File: config.mk
export PLATFORM = asap7
export DESIGN_NAME = hazard_ctrl_flat
export DESIGN_NICKNAME = d
export VERILOG_FILES = /design/src/rtl/hazard_ctrl_if.sv /design/src/rtl/hazard_ctrl.sv /design/src/flat_wrapper.sv
export SDC_FILE = /design/constraint.sdc
export NUM_CORES = 1
export LEC_CHECK = 0
export BUFFER_PORTS_ARGS = -buffer_cell BUFx4_ASAP7_75t_R
export CELL_PAD_IN_SITES_DETAIL_PLACEMENT = 0
export CELL_PAD_IN_SITES_GLOBAL_PLACEMENT = 1
export CORE_MARGIN = 2.5
export CORE_UTILIZATION = 40
export CORNER = TC
export DETAILED_ROUTE_END_ITERATION = 10
export PLACE_DENSITY_LB_ADDON = 0.1
export SKIP_CTS_REPAIR_TIMING = 1
export SLEW_MARGIN = 20
export SYNTH_ARGS = -nofsm -noshare
export SYNTH_HDL_FRONTEND = slang
export SYNTH_SLANG_ARGS = --single-unit
File: constraint.sdc
# times in ps, capacitances in fF
create_clock -name clk -period 595 [get_ports clk]
set_input_delay 89.25 -clock clk [delete_from_list [all_inputs] [get_ports clk]]
set_output_delay 89.25 -clock clk [all_outputs]
set_load 2 [all_outputs]
File: src/rtl/hazard_ctrl_if.sv
// D-stage instruction descriptor and hazard decision outputs between the
// decode front end and the hazard controller.
interface hazard_ctrl_if;
    logic       d_valid;
    logic [4:0] d_rs;
    logic [4:0] d_rt;
    logic [1:0] d_tuse_rs;
    logic [1:0] d_tuse_rt;
    logic [4:0] d_wreg;
    logic [1:0] d_tnew;
    logic       d_md_start;
    logic       d_md_div;
    logic       d_md_use;
    logic       stall;
    logic       flush_e;
    logic       md_busy;

    modport master (
        output d_valid, d_rs, d_rt, d_tuse_rs, d_tuse_rt, d_wreg, d_tnew,
               d_md_start, d_md_div, d_md_use,
        input  stall, flush_e, md_busy
    );

    modport slave (
        input  d_valid, d_rs, d_rt, d_tuse_rs, d_tuse_rt, d_wreg, d_tnew,
               d_md_start, d_md_div, d_md_use,
        output stall, flush_e, md_busy
    );
endinterface

File: src/rtl/hazard_ctrl.sv
// Stall/bubble decision for the five-stage core: tracks destination and
// result latency of the E and M instructions and sequences the mult/div unit.
module hazard_ctrl #(
    parameter int MULT_CYCLES = 5,
    parameter int DIV_CYCLES  = 10
) (
    input  logic         clk,
    input  logic         reset,
    hazard_ctrl_if.slave hz
);
    localparam logic [3:0] MULT_LOAD = 4'(MULT_CYCLES);
    localparam logic [3:0] DIV_LOAD  = 4'(DIV_CYCLES);
    localparam logic [1:0] TUSE_NONE = 2'd3;

    logic [4:0] e_wreg, m_wreg;
    logic [1:0] e_tnew, m_tnew;
    logic       e_md, e_div;
    logic [3:0] md_cnt;

    logic [4:0] q_wreg;
    logic [1:0] q_tnew, q_tuse_rs, q_tuse_rt;
    logic       q_md_start, q_md_div, q_md_use;
    logic       rs_hazard, rt_hazard, md_hazard, stall;

    function automatic logic src_hazard(
        input logic [4:0] src,  input logic [1:0] tuse,
        input logic [4:0] ew,   input logic [1:0] et,
        input logic [4:0] mw,   input logic [1:0] mt
    );
        return (src != 5'd0) && (tuse != TUSE_NONE) &&
               (((ew == src) && (et > tuse)) || ((mw == src) && (mt > tuse)));
    endfunction

    // A bubble in D looks like an instruction that reads nothing and writes $0.
    always_comb begin
        // NOTE: every comb output gets a default first so no path infers a latch.
        q_wreg     = '0;
        q_tnew     = '0;
        q_tuse_rs  = TUSE_NONE;
        q_tuse_rt  = TUSE_NONE;
        q_md_start = 1'b0;
        q_md_div   = 1'b0;
        q_md_use   = 1'b0;
        if (hz.d_valid) begin
            q_wreg     = hz.d_wreg;
            q_tnew     = hz.d_tnew;
            q_tuse_rs  = hz.d_tuse_rs;
            q_tuse_rt  = hz.d_tuse_rt;
            q_md_start = hz.d_md_start;
            q_md_div   = hz.d_md_div;
            q_md_use   = hz.d_md_use;
        end
    end

    always_comb begin
        rs_hazard = src_hazard(hz.d_rs, q_tuse_rs, e_wreg, e_tnew, m_wreg, m_tnew);
        rt_hazard = src_hazard(hz.d_rt, q_tuse_rt, e_wreg, e_tnew, m_wreg, m_tnew);
        md_hazard = q_md_use && ((md_cnt != 4'd0) || e_md);
        stall     = rs_hazard || rt_hazard || md_hazard;
    end

    assign hz.stall   = stall;
    assign hz.flush_e = stall;
    assign hz.md_busy = (md_cnt != 4'd0);

    always_ff @(posedge clk) begin
        // NOTE: state registers use non-blocking assignments so every stage
        // advances from the pre-edge values of its neighbours.
        if (reset) begin
            e_wreg <= '0;
            e_tnew <= '0;
            e_md   <= 1'b0;
            e_div  <= 1'b0;
            m_wreg <= '0;
            m_tnew <= '0;
            md_cnt <= '0;
        end else begin
            m_wreg <= e_wreg;
            m_tnew <= (e_tnew == 2'd0) ? 2'd0 : e_tnew - 2'd1;
            if (stall) begin
                e_wreg <= '0;
                e_tnew <= '0;
                e_md   <= 1'b0;
                e_div  <= 1'b0;
            end else begin
                e_wreg <= q_wreg;
                e_tnew <= q_tnew;
                e_md   <= q_md_start;
                e_div  <= q_md_div;
            end
            // The busy count starts as the mult/div leaves E.
            if (e_md)
                md_cnt <= e_div ? DIV_LOAD : MULT_LOAD;
            else if (md_cnt != 4'd0)
                md_cnt <= md_cnt - 4'd1;
        end
    end
endmodule
File: src/flat_wrapper.sv
// flat-port wrapper written by rule: the top's interface ports become plain ports
module hazard_ctrl_flat 
#(
    parameter int MULT_CYCLES = 5,
    parameter int DIV_CYCLES  = 10
)
  (clk, reset, hz_d_valid, hz_d_rs, hz_d_rt, hz_d_tuse_rs, hz_d_tuse_rt, hz_d_wreg, hz_d_tnew, hz_d_md_start, hz_d_md_div, hz_d_md_use, hz_stall, hz_flush_e, hz_md_busy);
  hazard_ctrl_if hz_i ();
  input  logic clk;
  input  logic reset;
  input wire logic [$bits(hz_i.d_valid)-1:0] hz_d_valid;
  input wire logic [$bits(hz_i.d_rs)-1:0] hz_d_rs;
  input wire logic [$bits(hz_i.d_rt)-1:0] hz_d_rt;
  input wire logic [$bits(hz_i.d_tuse_rs)-1:0] hz_d_tuse_rs;
  input wire logic [$bits(hz_i.d_tuse_rt)-1:0] hz_d_tuse_rt;
  input wire logic [$bits(hz_i.d_wreg)-1:0] hz_d_wreg;
  input wire logic [$bits(hz_i.d_tnew)-1:0] hz_d_tnew;
  input wire logic [$bits(hz_i.d_md_start)-1:0] hz_d_md_start;
  input wire logic [$bits(hz_i.d_md_div)-1:0] hz_d_md_div;
  input wire logic [$bits(hz_i.d_md_use)-1:0] hz_d_md_use;
  output wire logic [$bits(hz_i.stall)-1:0] hz_stall;
  output wire logic [$bits(hz_i.flush_e)-1:0] hz_flush_e;
  output wire logic [$bits(hz_i.md_busy)-1:0] hz_md_busy;
  assign hz_i.d_valid = hz_d_valid;
  assign hz_i.d_rs = hz_d_rs;
  assign hz_i.d_rt = hz_d_rt;
  assign hz_i.d_tuse_rs = hz_d_tuse_rs;
  assign hz_i.d_tuse_rt = hz_d_tuse_rt;
  assign hz_i.d_wreg = hz_d_wreg;
  assign hz_i.d_tnew = hz_d_tnew;
  assign hz_i.d_md_start = hz_d_md_start;
  assign hz_i.d_md_div = hz_d_md_div;
  assign hz_i.d_md_use = hz_d_md_use;
  assign hz_stall = hz_i.stall;
  assign hz_flush_e = hz_i.flush_e;
  assign hz_md_busy = hz_i.md_busy;
  hazard_ctrl #(.MULT_CYCLES(MULT_CYCLES), .DIV_CYCLES(DIV_CYCLES)) u_core (.clk(clk), .reset(reset), .hz(hz_i));
endmodule
==> results of run 1 <==
final timing paths:
check	startpoint	to	slack, ps	cells past startpoint
setup / recovery	u_core.e_tnew[1]$_SDFF_PP0_	hz_stall	160	6
hold / removal	u_core.e_wreg[4]$_SDFF_PP0_	u_core.m_wreg[4]$_SDFF_PP0_	59	1
setup reg to reg	u_core.e_tnew[1]$_SDFF_PP0_	u_core.e_wreg[2]$_SDFF_PP0_	323	5
hold reg to reg	u_core.e_wreg[4]$_SDFF_PP0_	u_core.m_wreg[4]$_SDFF_PP0_	59	1
layout make-up:
type | instances | share of cell area (%)
clock buffers | 4 | 1.65
flip-flops and latches | 20 | 28.8
well taps | 44 | 6.33
multi-input cells | 79 | 46.7
inverters | 9 | 2.01
repair buffers | 29 | 14.6
synth_stat cells, types with 2 or more instances:
library cell / n / area (um^2)
AND2x2: 2 / 0.175
AND3x1: 5 / 0.437
AND4x1: 4 / 0.408
AND4x2: 9 / 1.05
AO21x1: 3 / 0.262
AOI21x1: 2 / 0.233
BUFx2: 3 / 0.219
DFFHQNx1: 20 / 5.83
INVx1: 8 / 0.350
NAND2x1: 6 / 0.525
NOR2x1: 6 / 0.525
OA211x2: 3 / 0.350
OA21x2: 4 / 0.408
OA22x2: 2 / 0.292
OAI22x1: 2 / 0.292
OR3x1: 3 / 0.262
OR4x1: 2 / 0.204
OR5x1: 4 / 0.467
XNOR2x1: 6 / 1.05
XNOR2x2: 4 / 0.642
XOR2x2: 10 / 1.60
state kept, by name, indices dropped and copies added, names as in the netlist:
| signal | count |
|---|---|
| u_core.e_wreg | 5 |
| u_core.md_cnt | 4 |
| u_core.m_tnew | 2 |
| u_core.m_wreg | 5 |
| u_core.e_div | 1 |
| u_core.e_md | 1 |
| u_core.e_tnew | 2 |
per-layer routing:
layer / global-route usage (%) / share of wire (%)
M7: 0 / 0
M6: 0 / 0
M5: 1.76 / 7.3
M4: 3.22 / 16
M3: 5.11 / 38
M2: 6.41 / 39
per-stage QoR:
| step | util [%] | total power, mW | std cells | instance area [um^2] | hold slack [ps] |
|---|---|---|---|---|---|
| finish | 54.5 | 0.0835 | 185 | 20.3 | 58.5 |
| global route | 54.5 | 0.0861 | 185 | 20.3 | 56.2 |
| CTS | 54.5 | 0.0840 | 185 | 20.3 | 59.1 |
| detailed placement | 53.6 | 0.0649 | 181 | 19.9 | 65.4 |
| global placement | 53.6 | 0.0649 | 181 | 19.9 | 64.4 |
| floorplan | - | 0.0570 | 112 | 16.1 | 61.4 |
critical path, delay by kind of cell, from the launching register on:
family | cells | cell delay, ps
buffers and inverters | 1 | 31
flip-flops | 1 | 77
AO/OA/AOI/OAI | 2 | 77
AND/OR/NAND/NOR | 3 | 111
cell families (layout without fill, tap and decap cells):
family	after synthesis	in the layout	synth area share [%]
compound gates	17	17	12.3
xor+xnor	20	20	20.5
buf+inv	13	42	4.81
flops	20	20	36.3
simple gates	42	42	26.1
power groups by stage:
| stage | Sequential [mW] | Combinational [mW] | Clock, mW |
|---|---|---|---|
| CTS | 0.0435 | 0.0198 | 0.0208 |
| global route | 0.0436 | 0.0205 | 0.0221 |
| floorplan | 0.0449 | 0.0121 | 0 |
| finish | 0.0434 | 0.0197 | 0.0203 |
| global placement | 0.0452 | 0.0197 | 0 |
| detailed placement | 0.0452 | 0.0197 | 0 |
==> metrics.cfg, run 1 <==
[synth]
synth-seq-area-share_pct = 36.3
async_reset_ff_share_pct = 0
synthesis.nets = 139
ys_types = 25
synth-main-ff-cell = DFFHQNx1
syn_area_per_cell_um2 = 0.143
mappedNetlistArea_um2 = 16.1
syn_inst = 112
yosysWarnings = 1
synth_seq_cells = 20

[clock_tree]
htree_num_levels = 1
cts_tree = built
numCtsBuffers = 3
clkTransAtPathRegs_ps = 35
root_buffer = BUFx2
clkSinkCount = 20
clock_latency_ps = 47
clk_path_buf_depth = 2

[grt]
grtUsageTotal_pct = 3.29
grt_overflow = 0
grt_max_degree = 12
grt_pass1_vias = 1074
grt_pass1_wl_um = 511

[detailed_routing]
routed_wl_um = 341
antenna_left = 0
m4_length_um = 54
post_drt_wl_per_cell_um = 1.84
wl_m3_um = 128
vias_per_cell = 5.88
drc = 0
num_vias = 1088
drt_pass1_iterations = 2
drt-initial-drc-count = 17
wl_m2_um = 133

[floorplanning]
die-area_um2 = 129
rows = 22
start_util_pct = 43.2
pin_count = 30
die_y_um = 11.3
fp.dieW_um = 11.3
coreArea_um2 = 37.2

[final_layout]
antenna_cells = 0
final_cell_mix = 29 x BUFx4, 20 x DFFHQNx1, 10 x XOR2x2, 9 x AND4x2, 8 x INVx1
multiInputGateArea_um2 = 9.46
area_growth_syn_to_layout_pct = 26.2
final_nets = 169
regArea_um2 = 5.83
fill_cells = 223
drive_above_1_share_pct = 48.9
final_common_cell = BUFx4

[worst_setup_path]
cp_cell_sequence = OA22x2, OR4x1, OR5x1, AO21x1, NAND2x1, BUFx4
worst_ep_required_time_ps = 506
critPathMaxFanout = 10
critical_path.slowest_cell = DFFHQNx1
critPathKind = reg2out
critPathLaunchType = register
slowest_delay_ps = 77
cp-end-kind = primary output
arrival_ps = 346

[pwr]
p_seq_share_pct = 52.0
peakVddDrop_uv = 1200
p_sw_share_pct = 25.8
p_per_area_nw_per_um2 = 4120
p_sw_uw = 21.5
pwr-share-comb_pct = 23.6
p_int_uw = 61.9
clockPowerShare_pct = 24.4
static-leakage-power_nw = 16.5

[timing]
fin_crit_sh_pct = 73.1
worst_slew_pin_slew_ps = 73.5
finalMaxSlewViolations = 0
finalCriticalPeriod_ps = 435
rsz0062_at_grt = no
fin_setup_tns_ps = 0
setup_viol = 0
timing.final.hold_violations = 0
clock_skew_ps = 5.37
relSlewSlack_pct = 77.0
worst_slack_ps = 160
max_freq_mhz = 2300

[place]
routabilityCongestion = 0.520
place_ws_ps = 175
port_buffers = 29
dpl.hpwl_um = 300

[min_path]
min_path_type = reg2reg

[run_status]
outcome = finished, final reports clean

[run]
maxCapViolCount = 0

Note: power is estimated with default switching activity, not from simulation.
==> run 2: changes to the inputs <==
--- a/config.mk
+++ b/config.mk
@@ -5,6 +5,7 @@
 export SDC_FILE = /design/constraint.sdc
 export NUM_CORES = 1
 export LEC_CHECK = 0
+export ABC_AREA = 1
 export BUFFER_PORTS_ARGS = -buffer_cell BUFx4_ASAP7_75t_R
 export CELL_PAD_IN_SITES_DETAIL_PLACEMENT = 0
 export CELL_PAD_IN_SITES_GLOBAL_PLACEMENT = 1
==> constraint.sdc (replaced) <==
# times in ps, capacitances in fF
create_clock -name clk -period 455 [get_ports clk]
set_input_delay 68.25 -clock clk [delete_from_list [all_inputs] [get_ports clk]]
set_output_delay 68.25 -clock clk [all_outputs]
set_load 2 [all_outputs]
==> run 2 against run 1 <==
Net effect:
- non-clock buffer count stayed put
- critical path depth increased by 2
- clock power grew 4%
- clock skew down 0.62 ps
- largest power group unchanged
==> metrics.cfg, run 2 <==
[run_status]
outcome = finished, final reports clean

[final_layout]
final_nets = 200
antenna_cells = 0
final_cell_mix = 32 x NOR2x1, 29 x BUFx4, 20 x DFFHQNx1, 18 x INVx1, 18 x NAND2x1
final_common_cell = NOR2x1
largestRegisters = u_core.e_wreg x5, u_core.m_wreg x5, u_core.md_cnt x4
fill_cells = 255
area_growth_syn_to_layout_pct = 23.0
multiInputGateArea_um2 = 11.5
drive_above_1_share_pct = 35.7
regArea_um2 = 5.83

[place]
routabilityCongestion = 0.561
port_buffers = 29
dpl.hpwl_um = 313

[detailed_routing]
drc = 0
routed_wl_um = 336
post_drt_wl_per_cell_um = 1.53
vias_per_cell = 5.21
num_vias = 1140
wl_m3_um = 149
m4_length_um = 31
drt-initial-drc-count = 26
antenna_left = 0
drt_pass1_iterations = 2
wl_m2_um = 130

[pwr]
p_int_uw = 99.1
p_per_area_nw_per_um2 = 6520
peakVddDrop_uv = 1310
power_uw = 149
p_seq_share_pct = 45.1
clockPowerShare_pct = 14.3
p_sw_uw = 49.8
static-leakage-power_nw = 16.9
p_sw_share_pct = 33.4
pwr-share-comb_pct = 40.6

[synth]
synth_top_cells_by_area = DFFHQNx1 31%, NOR2x1 15%, XOR2x2 10%
netlist.area_leader.share_pct = 31.4
synth.most_common_cell = NOR2x1
async_reset_ff_share_pct = 0
synthXorXnorAreaFrac_pct = 17.3
synth_common_cells = 32 x NOR2x1, 20 x DFFHQNx1, 18 x INVx1, 18 x NAND2x1, 12 x XOR2x2
synth_seq_cells = 20
yosysWarnings = 1
synth-compound-area-share_pct = 9.20
syn_area_per_cell_um2 = 0.130
synth_simple_gate_area_share_pct = 35.7
synthesis.nets = 170
synthAdderAreaFrac_pct = 0
synth_top_area_cell = DFFHQNx1
synth-main-ff-cell = DFFHQNx1
synth_comb_area_leader = simple AND/OR/NAND/NOR gates
ys_types = 23
syn_inst = 143
synth-seq-area-share_pct = 31.4
mappedNetlistArea_um2 = 18.5

[clock_tree]
clk_path_buf_depth = 2
htree_num_levels = 1
clkSinkCount = 20
root_buffer = BUFx2
numCtsBuffers = 3
clkTransAtPathRegs_ps = 32
clock_latency_ps = 46
cts_tree = built

[worst_setup_path]
worst_ep_required_time_ps = 387
critPathMaxFanout = 5
cp-end-kind = primary output
r2r_slack_ps = 203
arrival_ps = 282
worst-r2r-cell-count = 8
rr_startpoint = u_core.e_tnew[1]$_SDFF_PP0_
critPathLaunchType = register
r2r_end = u_core.e_wreg[2]$_SDFF_PP0_
critPathKind = reg2out

[timing]
finalCriticalPeriod_ps = 351
worst_slew_pin_slew_ps = 66.4
fin_crit_sh_pct = 77.0
clock_skew_ps = 4.76
setup_viol = 0
timing.final.hold_violations = 0
relSlewSlack_pct = 79.3
rsz0062_at_grt = no
finalMaxSlewViolations = 0
max_freq_mhz = 2850
fin_setup_tns_ps = 0

[floorplanning]
rows = 24
die-area_um2 = 139
die_y_um = 11.8
start_util_pct = 42.4
coreArea_um2 = 43.7
pin_count = 30
fp.dieW_um = 11.8

[run]
maxCapViolCount = 0

[grt]
grtUsageTotal_pct = 3.07
grt_max_degree = 11
grt_pass1_vias = 1195
grt_pass1_wl_um = 540
grt_overflow = 0

[min_path]
min-delay-start = reset
hold_depth = 2
min_path_type = in2reg
holdPathEnd = u_core.m_wreg[1]$_SDFF_PP0_

[run 2: power by group through the flow]
stage          Clock (mW)  Sequential (mW)  Combinational [mW]
2_1_floorplan           0           0.0685              0.0456
3_3_place_gp            0           0.0693              0.0602
3_5_place_dp            0           0.0696              0.0613
4_1_cts            0.0213           0.0672              0.0614
5_1_grt            0.0232           0.0675              0.0635
6_report           0.0212           0.0672              0.0605
[run 2: worst max path at each step]
stage | from | to | slack, ps | depth (start not counted)
detailed placement | hz_d_valid | hz_flush_e | 122 | 10
finish | u_core.e_tnew[1]$_SDFF_PP0_ | hz_flush_e | 104 | 8
global placement | hz_d_valid | hz_stall | 125 | 8
global route | u_core.e_tnew[1]$_SDFF_PP0_ | hz_stall | 88 | 8
CTS | u_core.e_tnew[1]$_SDFF_PP0_ | hz_flush_e | 101 | 8
floorplan | hz_d_tuse_rs[1] | hz_stall | 159 | 9
[run 2: cells by family (layout without fill, tap and decap cells)]
| kind of cell | after synthesis | after routing |
|---|---|---|
| compound gates | 15 | 15 |
| xor+xnor | 20 | 20 |
| buf+inv | 23 | 51 |
| flops | 20 | 20 |
| simple gates | 65 | 65 |
[run 2: final cells by class]
type                       instances  area share, %
sequential                        20           25.6
tap                               48           6.13
multi-input combinational        100           50.5
inverter                          19           3.83
timing repair buffer              29           13.0
clock buffer                       3          0.958
[run 2: metrics by stage]
step	utilization, %	instances	hold WS, ps	worst slack [ps]	cell area, um^2
6_report	52.2	219	44.0	104	22.8
5_1_grt	52.2	219	41.6	88.3	22.8
4_1_cts	52.2	219	43.4	101	22.8
3_5_place_dp	51.7	216	64.3	122	22.6
3_3_place_gp	51.7	216	65.2	125	22.6
2_1_floorplan	-	143	60.3	159	18.5
[run 2: worst max-delay path, stage by stage (launching register included)]
cell,delay [ps]
DFFHQNx1,82
OAI21x1,21
NAND2x1,19
NOR2x1,15
NAND2x1,15
NAND2x1,11
AOI21x1,24
NAND2x1,18
BUFx4,31
[run 2: layer usage]
layer  global-route usage (%)  vias up  part of all wire [%]
M3                       5.81       41                    44
M2                       5.85      586                    39
M7                          0        -                     0
M4                       1.79       18                   9.2
M1                          -      495                     -
M6                          0        0                     0
M5                       1.62        0                   7.4
==> run 3: changes to the inputs <==
==> constraint.sdc (replaced) <==
# times in ps, capacitances in fF
create_clock -name clk -period 336 [get_ports clk]
set_input_delay 50.4 -clock clk [delete_from_list [all_inputs] [get_ports clk]]
set_output_delay 50.4 -clock clk [all_outputs]
set_load 2 [all_outputs]
==> run 3 against run 2 <==
Net effect:
- final cell count grew 1.8%
- highest routed layer unchanged
- clock power grew 35%
- non-clock buffer count grew 4
- total power grew 37%
- sequential power grew 35%
- critical path type unchanged
- largest power group unchanged
- largest cell class unchanged
==> metrics.cfg, run 3 (same netlist as run 2, synthesis figures left out) <==
[run_status]
outcome = finished, final reports clean

[place]
dpl.hpwl_um = 313
place_ws_ps = 39.0
routabilityCongestion = 0.561
port_buffers = 29
dp_cells = 216

[pwr]
p_sw_share_pct = 33.3
p_seq_share_pct = 44.6
static-leakage-power_nw = 17.7
p_per_area_nw_per_um2 = 8790
pwr-share-comb_pct = 41.3
clockPowerShare_pct = 14.1
peakVddDrop_uv = 1770
p_sw_uw = 68.0
p_int_uw = 136

[floorplanning]
die_y_um = 11.8
die-area_um2 = 139
start_util_pct = 42.4
pin_count = 30
rows = 24
fp.dieW_um = 11.8
coreArea_um2 = 43.7

[grt]
grt_pass1_vias = 1195
grt_pass1_wl_um = 540
grtUsageTotal_pct = 3.07
grt_overflow = 0
grt_max_degree = 11

[timing]
fin_crit_sh_pct = 94.2
relSlewSlack_pct = 79.2
fin_setup_tns_ps = 0
finalMaxSlewViolations = 0
clock_skew_ps = 4.74
worst_slack_ps = 19.6
holdWs_ps = 25.6
worst_slew_pin_slew_ps = 66.4
finalCriticalPeriod_ps = 316
setup_viol = 0
timing.final.hold_violations = 0
max_freq_mhz = 3160
rsz0062_at_grt = no

[detailed_routing]
routed_wl_um = 344
post_drt_wl_per_cell_um = 1.54
vias_per_cell = 5.19
num_vias = 1157
drt_pass1_iterations = 2
antenna_left = 0
drc = 0
drt-initial-drc-count = 31

[clock_tree]
clkSinkCount = 20
htree_num_levels = 1
clk_path_buf_depth = 2
cts_tree = built
clock_latency_ps = 46
clkTransAtPathRegs_ps = 30
numCtsBuffers = 3
root_buffer = BUFx2

[final_layout]
final_cell_mix = 32 x NOR2x1, 29 x BUFx4, 18 x INVx1, 18 x NAND2x1, 18 x DFFHQNx1
final_nets = 204
antenna_cells = 0
fill_cells = 257
layoutNonFillerInstCount = 223
area_growth_syn_to_layout_pct = 25.1
final_common_cell = NOR2x1
drive_above_1_share_pct = 38.3
largestRegisters = u_core.e_wreg x5, u_core.m_wreg x5, u_core.md_cnt x4

[worst_setup_path]
cp-end-kind = primary output
critical_path.slowest_cell = DFFHQNx1
critPathMaxFanout = 3
critPathLaunchType = register
r2r_end = u_core.e_wreg[2]$_SDFF_PP0_
path_common_cell = NAND2x1
worst_ep_required_time_ps = 286
slowest_delay_ps = 69
cp-startpoint = u_core.e_wreg[3]$_SDFF_PP0_
cp_cell_sequence = XOR2x2, NAND2x1, NOR2x1, NAND2x1, NAND2x1, AOI21x1, NAND2x1, BUFx4
critPathCapture = hz_flush_e
worst-r2r-cell-count = 9
arrival_ps = 266
rr_startpoint = u_core.e_tnew[1]$_SDFF_PP0_
critPathKind = reg2out
r2r_slack_ps = 83

[run]
maxCapViolCount = 0

[min_path]
min_path_type = in2reg

run 3: layout make-up:
cell class                      count  area, um^2  area share (%)
Timing Repair Buffer               33        3.31            14.3
Tap cell                           48        1.40            6.03
Multi-Input combinational cell    100        11.5            49.7
Inverter                           19       0.875            3.77
Clock buffer                        3       0.219           0.943
Sequential cell                    20        5.86            25.3
run 3: metal layers:
| metal | global-route usage, % | routed length, um | vias up |
|---|---|---|---|
| M7 | 0 | 0 | - |
| M6 | 0 | 0 | 0 |
| M5 | 1.62 | 25 | 0 |
| M4 | 1.79 | 31 | 18 |
| M3 | 5.81 | 154 | 38 |
| M2 | 5.85 | 132 | 598 |
| M1 | - | - | 503 |
run 3: worst min-delay path by stage:
stage | to | slack, ps | start | cells after the start
2_1_floorplan | u_core.e_div$_SDFF_PP0_ | 56 | hz_d_md_div | 2
3_3_place_gp | u_core.m_wreg[0]$_SDFF_PP0_ | 65 | u_core.e_wreg[0]$_SDFF_PP0_ | 1
3_5_place_dp | u_core.m_wreg[0]$_SDFF_PP0_ | 64 | u_core.e_wreg[0]$_SDFF_PP0_ | 1
4_1_cts | u_core.m_wreg[0]$_SDFF_PP0_ | 26 | reset | 2
5_1_grt | u_core.m_wreg[1]$_SDFF_PP0_ | 24 | reset | 2
6_report | u_core.m_wreg[1]$_SDFF_PP0_ | 26 | reset | 2
run 3: power groups by stage:
stage	sequential [mW]	clock (mW)	combinational, mW
floorplan	0.0927	0	0.0617
global placement	0.0939	0	0.0815
detailed placement	0.0942	0	0.0830
CTS	0.0910	0.0288	0.0832
global route	0.0914	0.0314	0.0883
finish	0.0909	0.0287	0.0843
run 3: critical path, delay by kind of cell, from the launching register on:
| kind | cells | cell delay (ps) |
|---|---|---|
| xor gates and xnor gates | 1 | 41 |
| buffers and inverters | 1 | 30 |
| and+or+nand+nor | 5 | 65 |
| DFF | 1 | 69 |
| AOI/OAI and AO/OA | 1 | 16 |
run 3: metrics by stage:
step	area [um^2]	utilization, %	power [mW]
after floorplan	18.5	-	0.154
after global placement	22.6	51.7	0.175
after detailed placement	22.6	51.7	0.177
after CTS	22.8	52.2	0.203
after global routing	23.2	53.0	0.211
final	23.2	53.0	0.204
